`config.mk`:
```
export PLATFORM = asap7
export DESIGN_NAME = key_entry
export DESIGN_NICKNAME = d
export VERILOG_FILES = /design/src/rtl/key_entry_pkg.sv /design/src/rtl/key_entry_digit_stack.sv /design/src/rtl/key_entry.sv
export SDC_FILE = /design/constraint.sdc
export NUM_CORES = 1
export LEC_CHECK = 0
export ABC_AREA = 1
export ABC_CLOCK_PERIOD_IN_PS = 1960
export BUFFER_PORTS_ARGS = -buffer_cell BUFx2_ASAP7_75t_R
export CORE_ASPECT_RATIO = 0.75
export CORE_MARGIN = 2.5
export CORE_UTILIZATION = 55
export CORNER = WC
export DETAILED_ROUTE_END_ITERATION = 10
export PLACE_DENSITY = 0.76
export SLEW_MARGIN = 40
export SYNTH_ARGS = -nofsm -noshare
export SYNTH_HDL_FRONTEND = slang
export SYNTH_SLANG_ARGS = --single-unit
```
`constraint.sdc`:
```
# times in ps, capacitances in fF
create_clock -name clk -period 1960 [get_ports clk]
set_clock_uncertainty 20 [all_clocks]
set_input_delay 0 -clock clk [delete_from_list [all_inputs] [get_ports clk]]
set_output_delay 0 -clock clk [all_outputs]
set_load 2 [all_outputs]
```
`src/rtl/key_entry_pkg.sv`:
```
// Shared key codes and FSM encoding for the keypad register-entry block.
package key_entry_pkg;

  localparam logic [4:0] KEY_CLEAR     = 5'h10;
  localparam logic [4:0] KEY_CONFIRM   = 5'h11;
  localparam logic [4:0] KEY_BACKSPACE = 5'h12;
  localparam logic [4:0] KEY_PIC       = 5'h13;
  localparam logic [4:0] KEY_HDR       = 5'h14;

  typedef enum logic [1:0] {
    ST_IDLE  = 2'd0,
    ST_ENTRY = 2'd1,
    ST_ISSUE = 2'd2
  } state_t;

endpackage

```
`src/rtl/key_entry_digit_stack.sv`:
```
// Digit storage for one keypad entry: push/pop/clear plus the Horner value
// of the stacked digits (most significant digit pushed first).
module digit_stack #(
  parameter int RADIX = 10,
  parameter int NDIG  = 3,
  parameter int VAL_W = 12
) (
  input  logic             clk,
  input  logic             rst,
  input  logic             push,
  input  logic             pop,
  input  logic             clr,
  input  logic [3:0]       push_dig,
  output logic [2:0]       dig_cnt,
  output logic [VAL_W-1:0] value
);

  logic [3:0] digs_q [NDIG];
  logic [3:0] digs_d [NDIG];
  logic [2:0] cnt_q, cnt_d;
  logic [VAL_W-1:0] acc;

  always_comb begin
    digs_d = digs_q;
    cnt_d  = cnt_q;
    if (clr) begin
      cnt_d = 3'd0;
    end else if (push && (cnt_q < 3'(NDIG))) begin
      for (int i = 0; i < NDIG; i++) begin
        if (3'(i) == cnt_q) digs_d[i] = push_dig;
      end
      cnt_d = cnt_q + 3'd1;
    end else if (pop && (cnt_q != 3'd0)) begin
      cnt_d = cnt_q - 3'd1;
    end
  end

  always_ff @(posedge clk) begin
    if (rst) begin
      cnt_q <= 3'd0;
      for (int i = 0; i < NDIG; i++) digs_q[i] <= 4'd0;
    end else begin
      cnt_q  <= cnt_d;
      digs_q <= digs_d;
    end
  end

  // Slots at or above the count hold stale popped digits and are skipped.
  always_comb begin
    acc = '0;
    for (int i = 0; i < NDIG; i++) begin
      if (3'(i) < cnt_q) acc = acc * VAL_W'(RADIX) + VAL_W'(digs_q[i]);
    end
  end

  assign dig_cnt = cnt_q;
  assign value   = acc;

endmodule

```
`src/rtl/key_entry.sv`:
```
// Keypad-driven register entry: collects an address then a data value and
// hands the pair to an SCCB master with a valid/ready write handshake.
module key_entry
  import key_entry_pkg::*;
#(
  parameter int DATA_W = 8,
  parameter int ADDR_W = 8,
  parameter int RADIX  = 10,
  parameter int NDIG   = 3
) (
  input  logic              clk,
  input  logic              rst,
  input  logic              conf_en,
  input  logic              key_valid,
  input  logic [4:0]        key_code,
  input  logic              wr_ready,
  output logic              scan,
  output logic              wr_valid,
  output logic [ADDR_W-1:0] wr_addr,
  output logic [DATA_W-1:0] wr_data,
  output logic [DATA_W-1:0] entry_val,
  output logic [2:0]        dig_cnt,
  output logic              phase,
  output logic              err,
  output logic              take_pic,
  output logic              hdr_en,
  output logic [1:0]        state
);

  localparam int VAL_W  = 4 * NDIG;
  localparam int CAND_W = VAL_W + 4;
  localparam logic [4:0] RADIX_K = 5'(RADIX);
  localparam logic [2:0] NDIG_K  = 3'(NDIG);

  state_t state_q, state_d;
  logic key_valid_q, key_ev;
  logic phase_q, phase_d;
  logic wr_valid_q, wr_valid_d;
  logic [ADDR_W-1:0] wr_addr_q, wr_addr_d;
  logic [DATA_W-1:0] wr_data_q, wr_data_d;
  logic err_q, err_d;
  logic take_pic_q, take_pic_d;
  logic hdr_en_q, hdr_en_d;
  logic scan_q, scan_d;
  logic push, pop, clr;
  logic [VAL_W-1:0] stack_val;
  logic [2:0] cnt;
  logic [CAND_W-1:0] cand;
  logic over;

  digit_stack #(.RADIX(RADIX), .NDIG(NDIG), .VAL_W(VAL_W)) u_stack (
    .clk     (clk),
    .rst     (rst),
    .push    (push),
    .pop     (pop),
    .clr     (clr),
    .push_dig(key_code[3:0]),
    .dig_cnt (cnt),
    .value   (stack_val)
  );

  assign key_ev = key_valid & ~key_valid_q;
  assign cand   = CAND_W'(stack_val) * CAND_W'(RADIX) + CAND_W'(key_code[3:0]);
  // The digit's value must fit the field being entered: address first, then data.
  assign over   = phase_q ? ((cand >> DATA_W) != '0) : ((cand >> ADDR_W) != '0);

  always_comb begin
    state_d    = state_q;
    phase_d    = phase_q;
    wr_valid_d = wr_valid_q;
    wr_addr_d  = wr_addr_q;
    wr_data_d  = wr_data_q;
    err_d      = 1'b0;
    take_pic_d = take_pic_q;
    hdr_en_d   = hdr_en_q;
    push       = 1'b0;
    pop        = 1'b0;
    clr        = 1'b0;
    case (state_q)
      ST_IDLE: begin
        if (key_ev && (key_code == KEY_PIC)) take_pic_d = ~take_pic_q;
        if (key_ev && (key_code == KEY_HDR)) hdr_en_d = ~hdr_en_q;
        if (conf_en) state_d = ST_ENTRY;
      end
      ST_ENTRY: begin
        if (!conf_en) begin
          state_d = ST_IDLE;
          clr     = 1'b1;
          phase_d = 1'b0;
        end else if (key_ev) begin
          if (key_code < 5'h10) begin
            if ((key_code >= RADIX_K) || (cnt == NDIG_K) || over) err_d = 1'b1;
            else push = 1'b1;
          end else begin
            case (key_code)
              KEY_CLEAR: clr = 1'b1;
              KEY_BACKSPACE: begin
                if (cnt == 3'd0) err_d = 1'b1;
                else pop = 1'b1;
              end
              KEY_CONFIRM: begin
                if (cnt == 3'd0) begin
                  err_d = 1'b1;
                end else if (!phase_q) begin
                  wr_addr_d = ADDR_W'(stack_val);
                  phase_d   = 1'b1;
                  clr       = 1'b1;
                end else begin
                  wr_data_d  = DATA_W'(stack_val);
                  clr        = 1'b1;
                  wr_valid_d = 1'b1;
                  state_d    = ST_ISSUE;
                end
              end
              default: ;
            endcase
          end
        end
      end
      ST_ISSUE: begin
        if (wr_valid_q && wr_ready) begin
          wr_valid_d = 1'b0;
          phase_d    = 1'b0;
          state_d    = conf_en ? ST_ENTRY : ST_IDLE;
        end
      end
      default: state_d = ST_IDLE;
    endcase
    scan_d = (state_d == ST_ENTRY);
  end

  always_ff @(posedge clk) begin
    if (rst) begin
      state_q     <= ST_IDLE;
      key_valid_q <= 1'b0;
      phase_q     <= 1'b0;
      wr_valid_q  <= 1'b0;
      wr_addr_q   <= '0;
      wr_data_q   <= '0;
      err_q       <= 1'b0;
      take_pic_q  <= 1'b0;
      hdr_en_q    <= 1'b0;
      scan_q      <= 1'b0;
    end else begin
      state_q     <= state_d;
      key_valid_q <= key_valid;
      phase_q     <= phase_d;
      wr_valid_q  <= wr_valid_d;
      wr_addr_q   <= wr_addr_d;
      wr_data_q   <= wr_data_d;
      err_q       <= err_d;
      take_pic_q  <= take_pic_d;
      hdr_en_q    <= hdr_en_d;
      scan_q      <= scan_d;
    end
  end

  assign scan      = scan_q;
  assign wr_valid  = wr_valid_q;
  assign wr_addr   = wr_addr_q;
  assign wr_data   = wr_data_q;
  assign entry_val = DATA_W'(stack_val);
  assign dig_cnt   = cnt;
  assign phase     = phase_q;
  assign err       = err_q;
  assign take_pic  = take_pic_q;
  assign hdr_en    = hdr_en_q;
  assign state     = state_q;

endmodule

```
**Word-level counts from Yosys, hierarchy flattened**

Index checks and enable logic that the tools add are counted.

- Add/sub/neg operators: 5
- Multiply operators: 3
- Divide/modulo/power cells: 0
- $lt $le $gt $ge: 6
- Equality and inequality tests: 22
- Shift-type cells: 0
- Mux-type cells: 49
- Bitwise operators: 11
- Reductions and logical operators: 25

Operator list:

| operator | count |
|---|---|
| $mux 1 | 32 |
| $eq 5x5->1 const B | 5 |
| $add 12x4->12 | 2 |
| $mux 12 | 2 |
| $add 16x4->16 | 1 |
| $mux 2 | 8 |
| $reduce_bool 16->1 | 1 |
| $mul 12x3->15 const B | 1 |
| $ne 2x2->1 const B | 7 |
| $reduce_and 7->1 | 2 |
| $mul 12x3->11 const B | 1 |
| $ne 3x3->1 const B | 4 |
| $not 1->1 | 10 |
| $reduce_and 3->1 | 3 |
| $reduce_and 8->1 | 1 |
| $mul 4x3->7 const B | 1 |
| $lt 1x3->1 const A | 2 |
| $mux 3 | 2 |
| $pmux 1 s2 | 3 |
| $pmux 2 s3 | 1 |
| $reduce_and 6->1 | 1 |
| $ge 5x4->1 const B | 1 |
| $logic_and 1x1->1 | 5 |
| $lt 5x5->1 const B | 1 |
| 19 further kinds | 24 |

- Register bits after elaboration: 40
- Latch bits: 0
- Bits in writable memories: 0
- Bits in read-only memories: 0
- Bits of input ports: 10
- Output and inout port bits: 35
- Memories kept: 0

**Longest topological paths before layout**

Gate-level depths: netlist of the first run.

- Word-level depth: 19
- Depth in mapped cells: 35
- Mapped depth without buffers: 30

**Cells and area by module**

From an unflattened synthesis of the first run, not the netlist that was laid out.

- Cell total of the unflattened synthesis: 570
- Area, all modules: 62.767 µm²

By module, submodules not included:

| module | times used | cells an instance | area each (µm²) |
|---|---|---|---|
| key_entry | 1 | 299 | 32.543 |
| digit_stack | 1 | 271 | 30.224 |

**Worst setup path before layout of the first run**

No wires, ideal clock.

- Kind: register -> register
- Start: reg u_stack.cnt_q[2] (netlist: u_stack.dig_cnt[2])
- End: reg u_stack.digs_q[9] in the netlist's numbering
- Library setup time: 29.9 ps
- Arrival time: 1479.9 ps
- Data required time: 1910.1 ps
- Path slack: 430.2 ps
- Stages on the path, launching flop included: 34
- Buffers on the path: 4
- Clock period less this slack: 1529.8 ps
- Path through: DFFHQNx1 > NAND2x2 > BUFx12f > OAI21x1 > NOR2x1 > FAx1 > INVx1 > NAND2x1 > OAI21x1 > NAND3x1 > INVx1 > FAx1 > NOR2x1 > XNOR2x2 > NAND2x1 > NAND2x1 > AO32x1 > BUFx2 > FAx1 > BUFx2 > INVx1 > NAND3x1 > OAI21x1 > NOR2x1 > FAx1 > INVx1 > OAI21x1 > NOR2x1 > NAND2x2 > NOR3x2 > NAND2x2 > BUFx12f > OAI21x1 > AOI21x1

- Longest elaborated chain between the ends: 19
- Elaborated cells between the ends (all ways): 32

Ends and longest elaborated chain:

| item | line | text |
|---|---|---|
| from (decl) | key_entry_digit_stack.sv:20 | `logic [2:0] cnt_q, cnt_d;` |
| from (signal assigned) | key_entry_digit_stack.sv:43 | `cnt_q <= cnt_d;` |
| $lt 1x3->1 | key_entry_digit_stack.sv:52 | `if (3'(i) < cnt_q) acc = acc * VAL_W'(RADIX) + VAL_W'(digs_q[i]);` |
| $mux 4 | key_entry_digit_stack.sv:52 |  |
| $mul 4x3->7 | key_entry_digit_stack.sv:52 |  |
| $add 12x4->12 | key_entry_digit_stack.sv:52 |  |
| $mux 12 | key_entry_digit_stack.sv:52 |  |
| $mul 12x3->11 | key_entry_digit_stack.sv:52 |  |
| $add 12x4->12 | key_entry_digit_stack.sv:52 |  |
| $mux 12 | key_entry_digit_stack.sv:52 |  |
| [3 not listed] | -- |  |
| $logic_or 1x1->1 | key_entry.sv:92 | `if ((key_code >= RADIX_K) \|\| (cnt == NDIG_K) \|\| over) err_d = 1'b1;` |
| $mux 1 | key_entry.sv:92 |  |
| $mux 1 | key_entry.sv:91 | `if (key_code < 5'h10) begin` |
| $mux 1 | key_entry.sv:90 | `end else if (key_ev) begin` |
| $mux 1 | key_entry.sv:86 | `if (!conf_en) begin` |
| $mux 1 | key_entry.sv:79 | `case (state_q)` |
| $logic_and 1x1->1 | key_entry_digit_stack.sv:28 | `end else if (push && (cnt_q < 3'(NDIG))) begin` |
| $reduce_and 3->1 (no source line) * | -- |  |
| to (signal assigned) | key_entry_digit_stack.sv:44 | `digs_q <= digs_d;` |
| to (decl) | key_entry_digit_stack.sv:18 | `logic [3:0] digs_q [NDIG];` |

Every way passes the cells marked *; elsewhere a longest branch is shown, timed or not.
A chain may end at the register's enable or synchronous reset.

**Worst setup path after layout of the first run**

- Start: reg u_stack.cnt_q[1] (netlist: u_stack.dig_cnt[1])
- End: reg u_stack.digs_q[4] in the netlist's numbering

Same word-level chain as after synthesis.

==> metrics.yaml, run 1 <==
status: "complete, no violations"
ant_nets: 0
worstRegToRegCells: 31
grt_pass1_wl_um: 2100
postCtsSetupBuffers: 0
min_from: "conf_en"
cts.sinks: 39
grt_max_degree: 24
diodes: 0
fp.dieH_um: 14.4
hold_buffers: 23
hold_end: "scan"
mostFrequentLayoutCell: "INVx1"
drt_wl_total_um: 1270
startpoint_type: "flip-flop"
clk_pin_slew_ps: 36
synthFlopType: "DFFHQNx1"
hp-class: "in -> reg"
cpMaxStageDelayCell: "FAx1"
slew_headroom_pct: 47.8
cts_tree: "done"
period_share_pct: 85.2
leakage_nw: 992
worstMarginPinSlew_ps: 167
track_usage_pct: 6.15
synth-seq-cells: 39
nNetsFinal: 652
die_x_um: 17.5
wl_per_cell_um: 1.82
r2r-end: "u_stack.digs_q[4]"
p_per_area_mw_per_mm2: 557
critical_path_class: "reg -> reg"
first_pass_iters: 2
num_vias: 4836
ios: 45
maxCapViolations: 0
postSynth.asyncResetShare_pct: 0
nFillCells: 601
io_buffers: 44
cp.arrival_ps: 1734
synth_cells: 577
layout_common_cells: "108 x INVx1, 70 x BUFx2, 64 x OAI21x1"
synth.distinct_cells: 35
std_cell_rows: 34
gp_congestion: 0.559
r2r-start: "u_stack.dig_cnt[1]"
fin_cells: 700
holdPathStages: 4
worstSetupEndpointType: "flip-flop"
placed_area_sq_um: 67.4
critPathMaxStageDelay_ps: 146
yosysSeqAreaShare_pct: 17.6
clockBufferDepth: 2
stdcell_area_sq_um: 70.8
cts_buffers: 5
cts_root_buffer: "BUFx4"
min_period_ps: 1670
core-area_sq_um: 115
synth_area_per_cell_sq_um: 0.112
wl_m2_um: 540
vdd_drop_max_mv: 0.294
gr-total-overflow: 0
dp.final_hpwl_um: 1060
syn_area_sq_um: 64.7
routed-wl-m4_um: 96
layout-area-overhead-vs-synth_pct: 9.47
hold_viol: 0
drt_iter0_drc: 102
grt_pass1_vias: 4478
drcViolationCount: 0
wl_m3_um: 606
cp_max_fo: 14
yosysWarnings: 1
synth_nets: 598
setup_viol_count_final: 0
fin_tns_setup_ps: 0
htree_levels: 2
place_inst: 665
reg2reg_setup_slack_ps: 290
post_cts_resized: 0
fmax_ghz: 0.599
viasPerCell: 6.91
rsz0062_at_grt: "no"
worstSkewPairLatency_ps: 81
required_ps: 2024
start_util_pct: 56.5
dieArea_sq_um: 252
slew_viol_final: 0
drive_gt1_share_pct: 29.0
==> state kept, by name, summed over array words and instances (netlist names) <==
name / count
take_pic: 1
u_stack.dig_cnt: 3
hdr_en: 1
wr_data: 8
key_valid_q: 1
wr_valid: 1
wr_addr: 8
state: 1
scan: 1
u_stack.digs_q: 12
err: 1
phase: 1
==> report_power, final <==
| group | internal (mW) | total, mW | switching, mW |
|---|---|---|---|
| Sequential | 0.0186 | 0.0189 | 0.000172 |
| Combinational | 0.00161 | 0.00460 | 0.00212 |
| Clock | 0.00966 | 0.0159 | 0.00625 |
| Total | 0.0299 | 0.0394 | 0.00854 |
==> cell families after synthesis <==
kind of cell	count (synthesis)	synth area share, %
fa+ha+maj	11	3.47
flops	39	17.6
simple gates	183	30.4
buf+inv	139	11.8
xor+xnor	18	4.49
compound gates	187	32.3
==> metal layers <==
metal,global-route usage [%],share of wire [%],up-vias
M7,0,0,-
M6,0,0,0
M5,1.09,2.3,0
M4,1.28,7.5,26
M3,11.9,48,222
M2,15.4,42,2652
M1,-,-,1936
==> cell usage after synthesis, types with 3 or more instances <==
| cell | n | area (sq um) |
|---|---|---|
| NAND2x2 | 4 | 0.583 |
| AOI21x1 | 53 | 6.18 |
| NAND2x1 | 39 | 3.41 |
| AND2x2 | 19 | 1.66 |
| OA211x2 | 3 | 0.350 |
| NOR3x1 | 12 | 1.92 |
| NOR2x2 | 4 | 0.583 |
| BUFx12f | 3 | 0.787 |
| NOR2x1 | 54 | 4.72 |
| AND3x1 | 18 | 1.57 |
| OA21x2 | 45 | 4.59 |
| OAI21x1 | 64 | 7.46 |
| AO21x1 | 16 | 1.40 |
| DFFHQNx1 | 39 | 11.4 |
| XOR2x2 | 13 | 2.08 |
| XNOR2x2 | 4 | 0.642 |
| NAND3x1 | 25 | 4.01 |
| BUFx2 | 21 | 1.53 |
| INVx1 | 110 | 4.81 |
| FAx1 | 11 | 2.25 |
==> cell type report <==
class,instances,area [sq um],area share [%]
clock buffers,8,1.22,1.73
well taps,68,1.98,2.80
inverters,113,5.07,7.16
multi-input cells,399,45.7,64.5
repair buffers,73,5.50,7.76
flip-flops and latches,39,11.4,16.1
==> metrics by stage <==
stage	power, mW	hold slack, ps	setup slack, ps	utilization [%]
after global placement	0.0236	23.9	357	58.9
after floorplan	0.0231	-9.03	430	-
after global routing	0.0403	1.90	201	61.8
after CTS	0.0396	1.02	285	61.4
after detailed placement	0.0237	24.4	311	58.9
final	0.0394	2.76	290	61.8
==> how the worst max path moves through the flow <==
stage | from | endpoint | slack (ps)
floorplan | u_stack.dig_cnt[2] | u_stack.digs_q[9] | 430
global placement | u_stack.dig_cnt[0] | u_stack.digs_q[6] | 357
detailed placement | u_stack.dig_cnt[1] | u_stack.digs_q[0] | 311
CTS | u_stack.dig_cnt[1] | u_stack.digs_q[4] | 285
global route | u_stack.dig_cnt[0] | u_stack.digs_q[4] | 201
finish | u_stack.dig_cnt[1] | u_stack.digs_q[4] | 290
==> worst max-delay path: cells and delay by family, from the launching register on <==
kind / cells / cell delay (ps)
xor+xnor: 1 / 74
simple gates: 15 / 631
fa+ha+maj: 4 / 351
compound gates: 5 / 194
flops: 1 / 124
buf+inv: 6 / 265
Power figures use the tool's default switching activity.
==> inputs of run 2 (changes only) <==
--- a/config.mk
+++ b/config.mk
@@ -10,10 +10,9 @@
 export BUFFER_PORTS_ARGS = -buffer_cell BUFx2_ASAP7_75t_R
 export CORE_ASPECT_RATIO = 0.75
 export CORE_MARGIN = 2.5
-export CORE_UTILIZATION = 55
+export CORE_UTILIZATION = 35
 export CORNER = WC
 export DETAILED_ROUTE_END_ITERATION = 10
-export PLACE_DENSITY = 0.76
 export SLEW_MARGIN = 40
 export SYNTH_ARGS = -nofsm -noshare
 export SYNTH_HDL_FRONTEND = slang
==> metrics.yaml, run 2 (same netlist as run 1, synthesis figures left out) <==
drt_wl_total_um: 1350
core-area_sq_um: 178
grt_max_degree: 23
critical_path_class: "reg -> reg"
nNetsFinal: 651
fin_tns_setup_ps: 0
die_x_um: 20.7
dieArea_sq_um: 347
worstSetupEndpointType: "flip-flop"
p_per_area_mw_per_mm2: 509
cp_max_fo: 14
viasPerCell: 6.67
cts.sinks: 39
cts_buffers: 5
drt_iter0_drc: 78
critPathBufInv: 6
crit_family: "simple AND/OR/NAND/NOR gates"
cp.arrival_ps: 1747
gr-total-overflow: 0
gp_congestion: 0.538
reg2reg_setup_slack_ps: 275
largest_register_ffs: 12
track_usage_pct: 4.75
cts_root_buffer: "BUFx4"
grt_pass1_vias: 4440
layout-area-overhead-vs-synth_pct: 9.51
worstMarginPinSlew_ps: 173
postCtsSetupBuffers: 0
htree_levels: 2
clk_pin_slew_ps: 38
grt_pass1_wl_um: 2220
fmax_ghz: 0.593
drcViolationCount: 0
ant_nets: 0
period_share_pct: 86.0
cts_tree: "done"
dp.final_hpwl_um: 1140
ios: 45
vdd_drop_max_mv: 0.295
diodes: 0
num_vias: 4766
min_period_ps: 1685
cpMaxStageDelayCell: "FAx1"
fp.dieH_um: 16.8
hold_viol: 0
status: "complete, no violations"
slew_viol_final: 0
setup_viol_count_final: 0
top_register: "u_stack.digs_q"
maxCapViolations: 0
rsz0062_at_grt: "no"
start_util_pct: 36.4
wl_per_cell_um: 1.89
first_pass_iters: 3
required_ps: 2022
clockBufferDepth: 2
startpoint_type: "flip-flop"
drive_gt1_share_pct: 28.8
critPathMaxStageDelay_ps: 151
leakage_nw: 978
hp-class: "in -> reg"
worstSkewPairLatency_ps: 83
fin_cells: 715
std_cell_rows: 42
nFillCells: 919
mostFrequentLayoutCell: "INVx1"
slew_headroom_pct: 46.0
layout_common_cells: "108 x INVx1, 70 x BUFx2, 64 x OAI21x1"
io_buffers: 44
place_inst: 683
==> run 2: changes by cell type in the layout (fill, tap and decap cells not counted), sizes merged <==
| cell | change |
|---|---|
| BUF | -3 |
| INV | +2 |
==> run 2: where the power goes <==
part	internal (mW)	switching, mW
Sequential	0.0186	0.000175
Combinational	0.00164	0.00217
Clock	0.00572	0.00677
==> run 2: path summary, 6_finish.rpt <==
check / start / to / cells past startpoint
setup / recovery: u_stack.dig_cnt[1] / u_stack.digs_q[8] / 31
hold / removal: key_code[0] / take_pic / 4
setup reg to reg: u_stack.dig_cnt[1] / u_stack.digs_q[8] / 31
hold reg to reg: u_stack.digs_q[0] / u_stack.digs_q[0] / 3
==> run 2: layout make-up <==
class	instances	area (sq um)	share of cell area, %
clock inverters	2	0.175	0.247
flip-flops and latches	39	11.4	16.1
inverters	113	5.07	7.16
repair buffers	72	5.39	7.61
well taps	84	2.45	3.46
multi-input cells	399	45.7	64.5
clock buffers	6	0.714	1.01
==> run 2: per-stage QoR <==
| stage | utilization (%) | setup WS (ps) | cell area, sq um | power, mW | hold slack [ps] |
|---|---|---|---|---|---|
| 2_1_floorplan | - | 430 | 64.7 | 0.0231 | -9.03 |
| 3_3_place_gp | 38.2 | 344 | 67.9 | 0.0237 | 23.7 |
| 3_5_place_dp | 38.4 | 305 | 68.2 | 0.0237 | 24.6 |
| 4_1_cts | 39.9 | 280 | 70.8 | 0.0364 | 4.51 |
| 5_1_grt | 39.9 | 186 | 70.8 | 0.0371 | 4.47 |
| 6_report | 39.9 | 275 | 70.8 | 0.0360 | 9.06 |
==> run 2: worst min-delay path, cell delays in order <==
cell    delay [ps]
BUFx2           23
BUFx2           35
AND5x1          40
OA21x2          38
==> run 2: what timing repair did <==
item | CTS | global route
endpoints found under the hold margin | 19 | 0
gates resized for setup | 0 | 0
hold buffers | 24 | 0
==> run 2: per-layer routing <==
metal	wire length, um	global-route usage [%]	part of all wire [%]	up-vias
M5	19	0.551	1.4	0
M7	0	0	0	-
M1	-	-	-	1934
M4	92	1.31	6.8	22
M2	656	12.6	48	2632
M3	586	8.49	43	178
M6	0	0	0	0
==> inputs of run 3 (changes only) <==
--- a/config.mk
+++ b/config.mk
@@ -12,6 +12,7 @@
 export CORE_MARGIN = 2.5
 export CORE_UTILIZATION = 35
 export CORNER = WC
+export CTS_BUF_LIST = BUFx8_ASAP7_75t_R
 export DETAILED_ROUTE_END_ITERATION = 10
 export SLEW_MARGIN = 40
 export SYNTH_ARGS = -nofsm -noshare
==> metrics.yaml, run 3 (same netlist as run 1, synthesis figures left out) <==
status: "complete, no violations"
drcViolationCount: 0
cpMaxStageDelayCell: "FAx1"
switchingPower_mw: 0.00930
first_pass_iters: 2
grt_pass1_vias: 4413
hp-class: "in -> reg"
cts_root_buffer: "BUFx8"
drt_wl_total_um: 1340
hold_ws_ps: 4.12
slew_headroom_pct: 45.9
worstMarginPinSlew_ps: 173
clockBufferDepth: 2
gp_congestion: 0.538
htree_levels: 2
critPathBufInv: 7
top_register: "u_stack.digs_q"
maxCapViolations: 0
nNetsFinal: 643
grt_pass1_wl_um: 2200
postCtsSetupBuffers: 0
cts_buffers: 5
fmax_ghz: 0.591
cp.arrival_ps: 1738
place_inst: 683
core-area_sq_um: 178
drive_gt1_share_pct: 27.9
finalPower_mw: 0.0378
std_cell_rows: 42
pre_cts_slack_ps: 305
setup_viol_count_final: 0
rsz0062_at_grt: "no"
crit_family: "simple AND/OR/NAND/NOR gates"
critical_path_class: "reg -> reg"
leakage_nw: 977
critPathMaxStageDelay_ps: 151
power_frac_seq_pct: 50.3
cts.sinks: 39
dieArea_sq_um: 347
vdd_drop_max_mv: 0.275
num_vias: 4754
cts_tree: "done"
start_util_pct: 36.4
gr-total-overflow: 0
worstRegToRegCells: 31
r2r-end: "u_stack.digs_q[4]"
mostFrequentLayoutCell: "INVx1"
required_ps: 2006
combPwrFrac_pct: 11.7
io_buffers: 44
holdPathStages: 3
hold_viol: 0
layout_setup_ws_ps: 268
worstSkewPairLatency_ps: 69
layout_common_cells: "108 x INVx1, 64 x OAI21x1, 62 x BUFx2"
ios: 45
fin_tns_setup_ps: 0
fin_cells: 707
slew_viol_final: 0
startpoint_type: "flip-flop"
largest_register_ffs: 12
post_cts_resized: 0
clkPwrFrac_pct: 38.0
drt_iter0_drc: 82
cp_max_fo: 14
grt_max_degree: 23
switching_share_pct: 24.6
worstSetupEndpointType: "flip-flop"
hold_end: "u_stack.digs_q[3]"
fp.dieH_um: 16.8
wl_per_cell_um: 1.90
layout-area-overhead-vs-synth_pct: 8.95
period_share_pct: 86.3
clk_pin_slew_ps: 25
dp.final_hpwl_um: 1140
track_usage_pct: 4.71
viasPerCell: 6.72
die_x_um: 20.7
min_from: "rst"
ant_nets: 0
reg2reg_setup_slack_ps: 268
r2r-start: "u_stack.dig_cnt[0]"
p_int_mw: 0.0275
p_per_area_mw_per_mm2: 536
min_period_ps: 1692
diodes: 0
-- run 3: repair_timing --
action,CTS,global route
hold endpoints to repair,16,0
setup endpoints to repair,0,0
hold buffers,16,0
-- run 3: area by class of cell --
type / instances / area [sq um]
clock buffers: 5 / 0.875
well taps: 84 / 2.45
fillers: 918 / 107
repair buffers: 64 / 4.81
multi-input cells: 399 / 45.7
clock inverters: 3 / 0.233
flip-flops and latches: 39 / 11.4
inverters: 113 / 5.07
-- run 3: worst max path at each step --
stage                                   from                 to  slack [ps]  cells after the start
after CTS                 u_stack.dig_cnt[1]  u_stack.digs_q[4]         271                     31
final                     u_stack.dig_cnt[0]  u_stack.digs_q[4]         268                     31
after detailed placement  u_stack.dig_cnt[1]  u_stack.digs_q[7]         305                     30
after global routing      u_stack.dig_cnt[1]  u_stack.digs_q[4]         177                     31
after global placement    u_stack.dig_cnt[0]  u_stack.digs_q[7]         344                     30
after floorplan           u_stack.dig_cnt[2]  u_stack.digs_q[9]         430                     33
-- run 3: per-stage QoR --
| stage | cell area [sq um] | util [%] |
|---|---|---|
| final | 70.5 | 39.7 |
| after global routing | 70.5 | 39.7 |
| after CTS | 70.5 | 39.7 |
| after detailed placement | 68.2 | 38.4 |
| after global placement | 67.9 | 38.2 |
| after floorplan | 64.7 | - |
-- run 3: worst register-to-register path: cells and delay by family (launching register included) --
family	cells	stage delay [ps]
compound gates	5	193
xor+xnor	1	74
fa+ha+maj	4	360
buf+inv	7	319
flops	1	134
simple gates	14	590
-- run 3: per-layer routing --
layer  vias up  GRT usage (%)  wire (um)  part of all wire, %
M1        1918              -          -                    -
M2        2639           12.4        648                   48
M6           0              0          0                    0
M7           -              0          0                    0
M5           0          0.609         20                  1.5
M3         173           8.48        584                   44
M4          24           1.31         88                  6.6
-- run 3: power by group through the flow --
stage	registers (mW)	logic, mW	clock network, mW
6_report	0.0190	0.00442	0.0144
5_1_grt	0.0190	0.00460	0.0152
4_1_cts	0.0190	0.00444	0.0146
3_5_place_dp	0.0197	0.00404	0
3_3_place_gp	0.0197	0.00400	0
2_1_floorplan	0.0196	0.00350	0
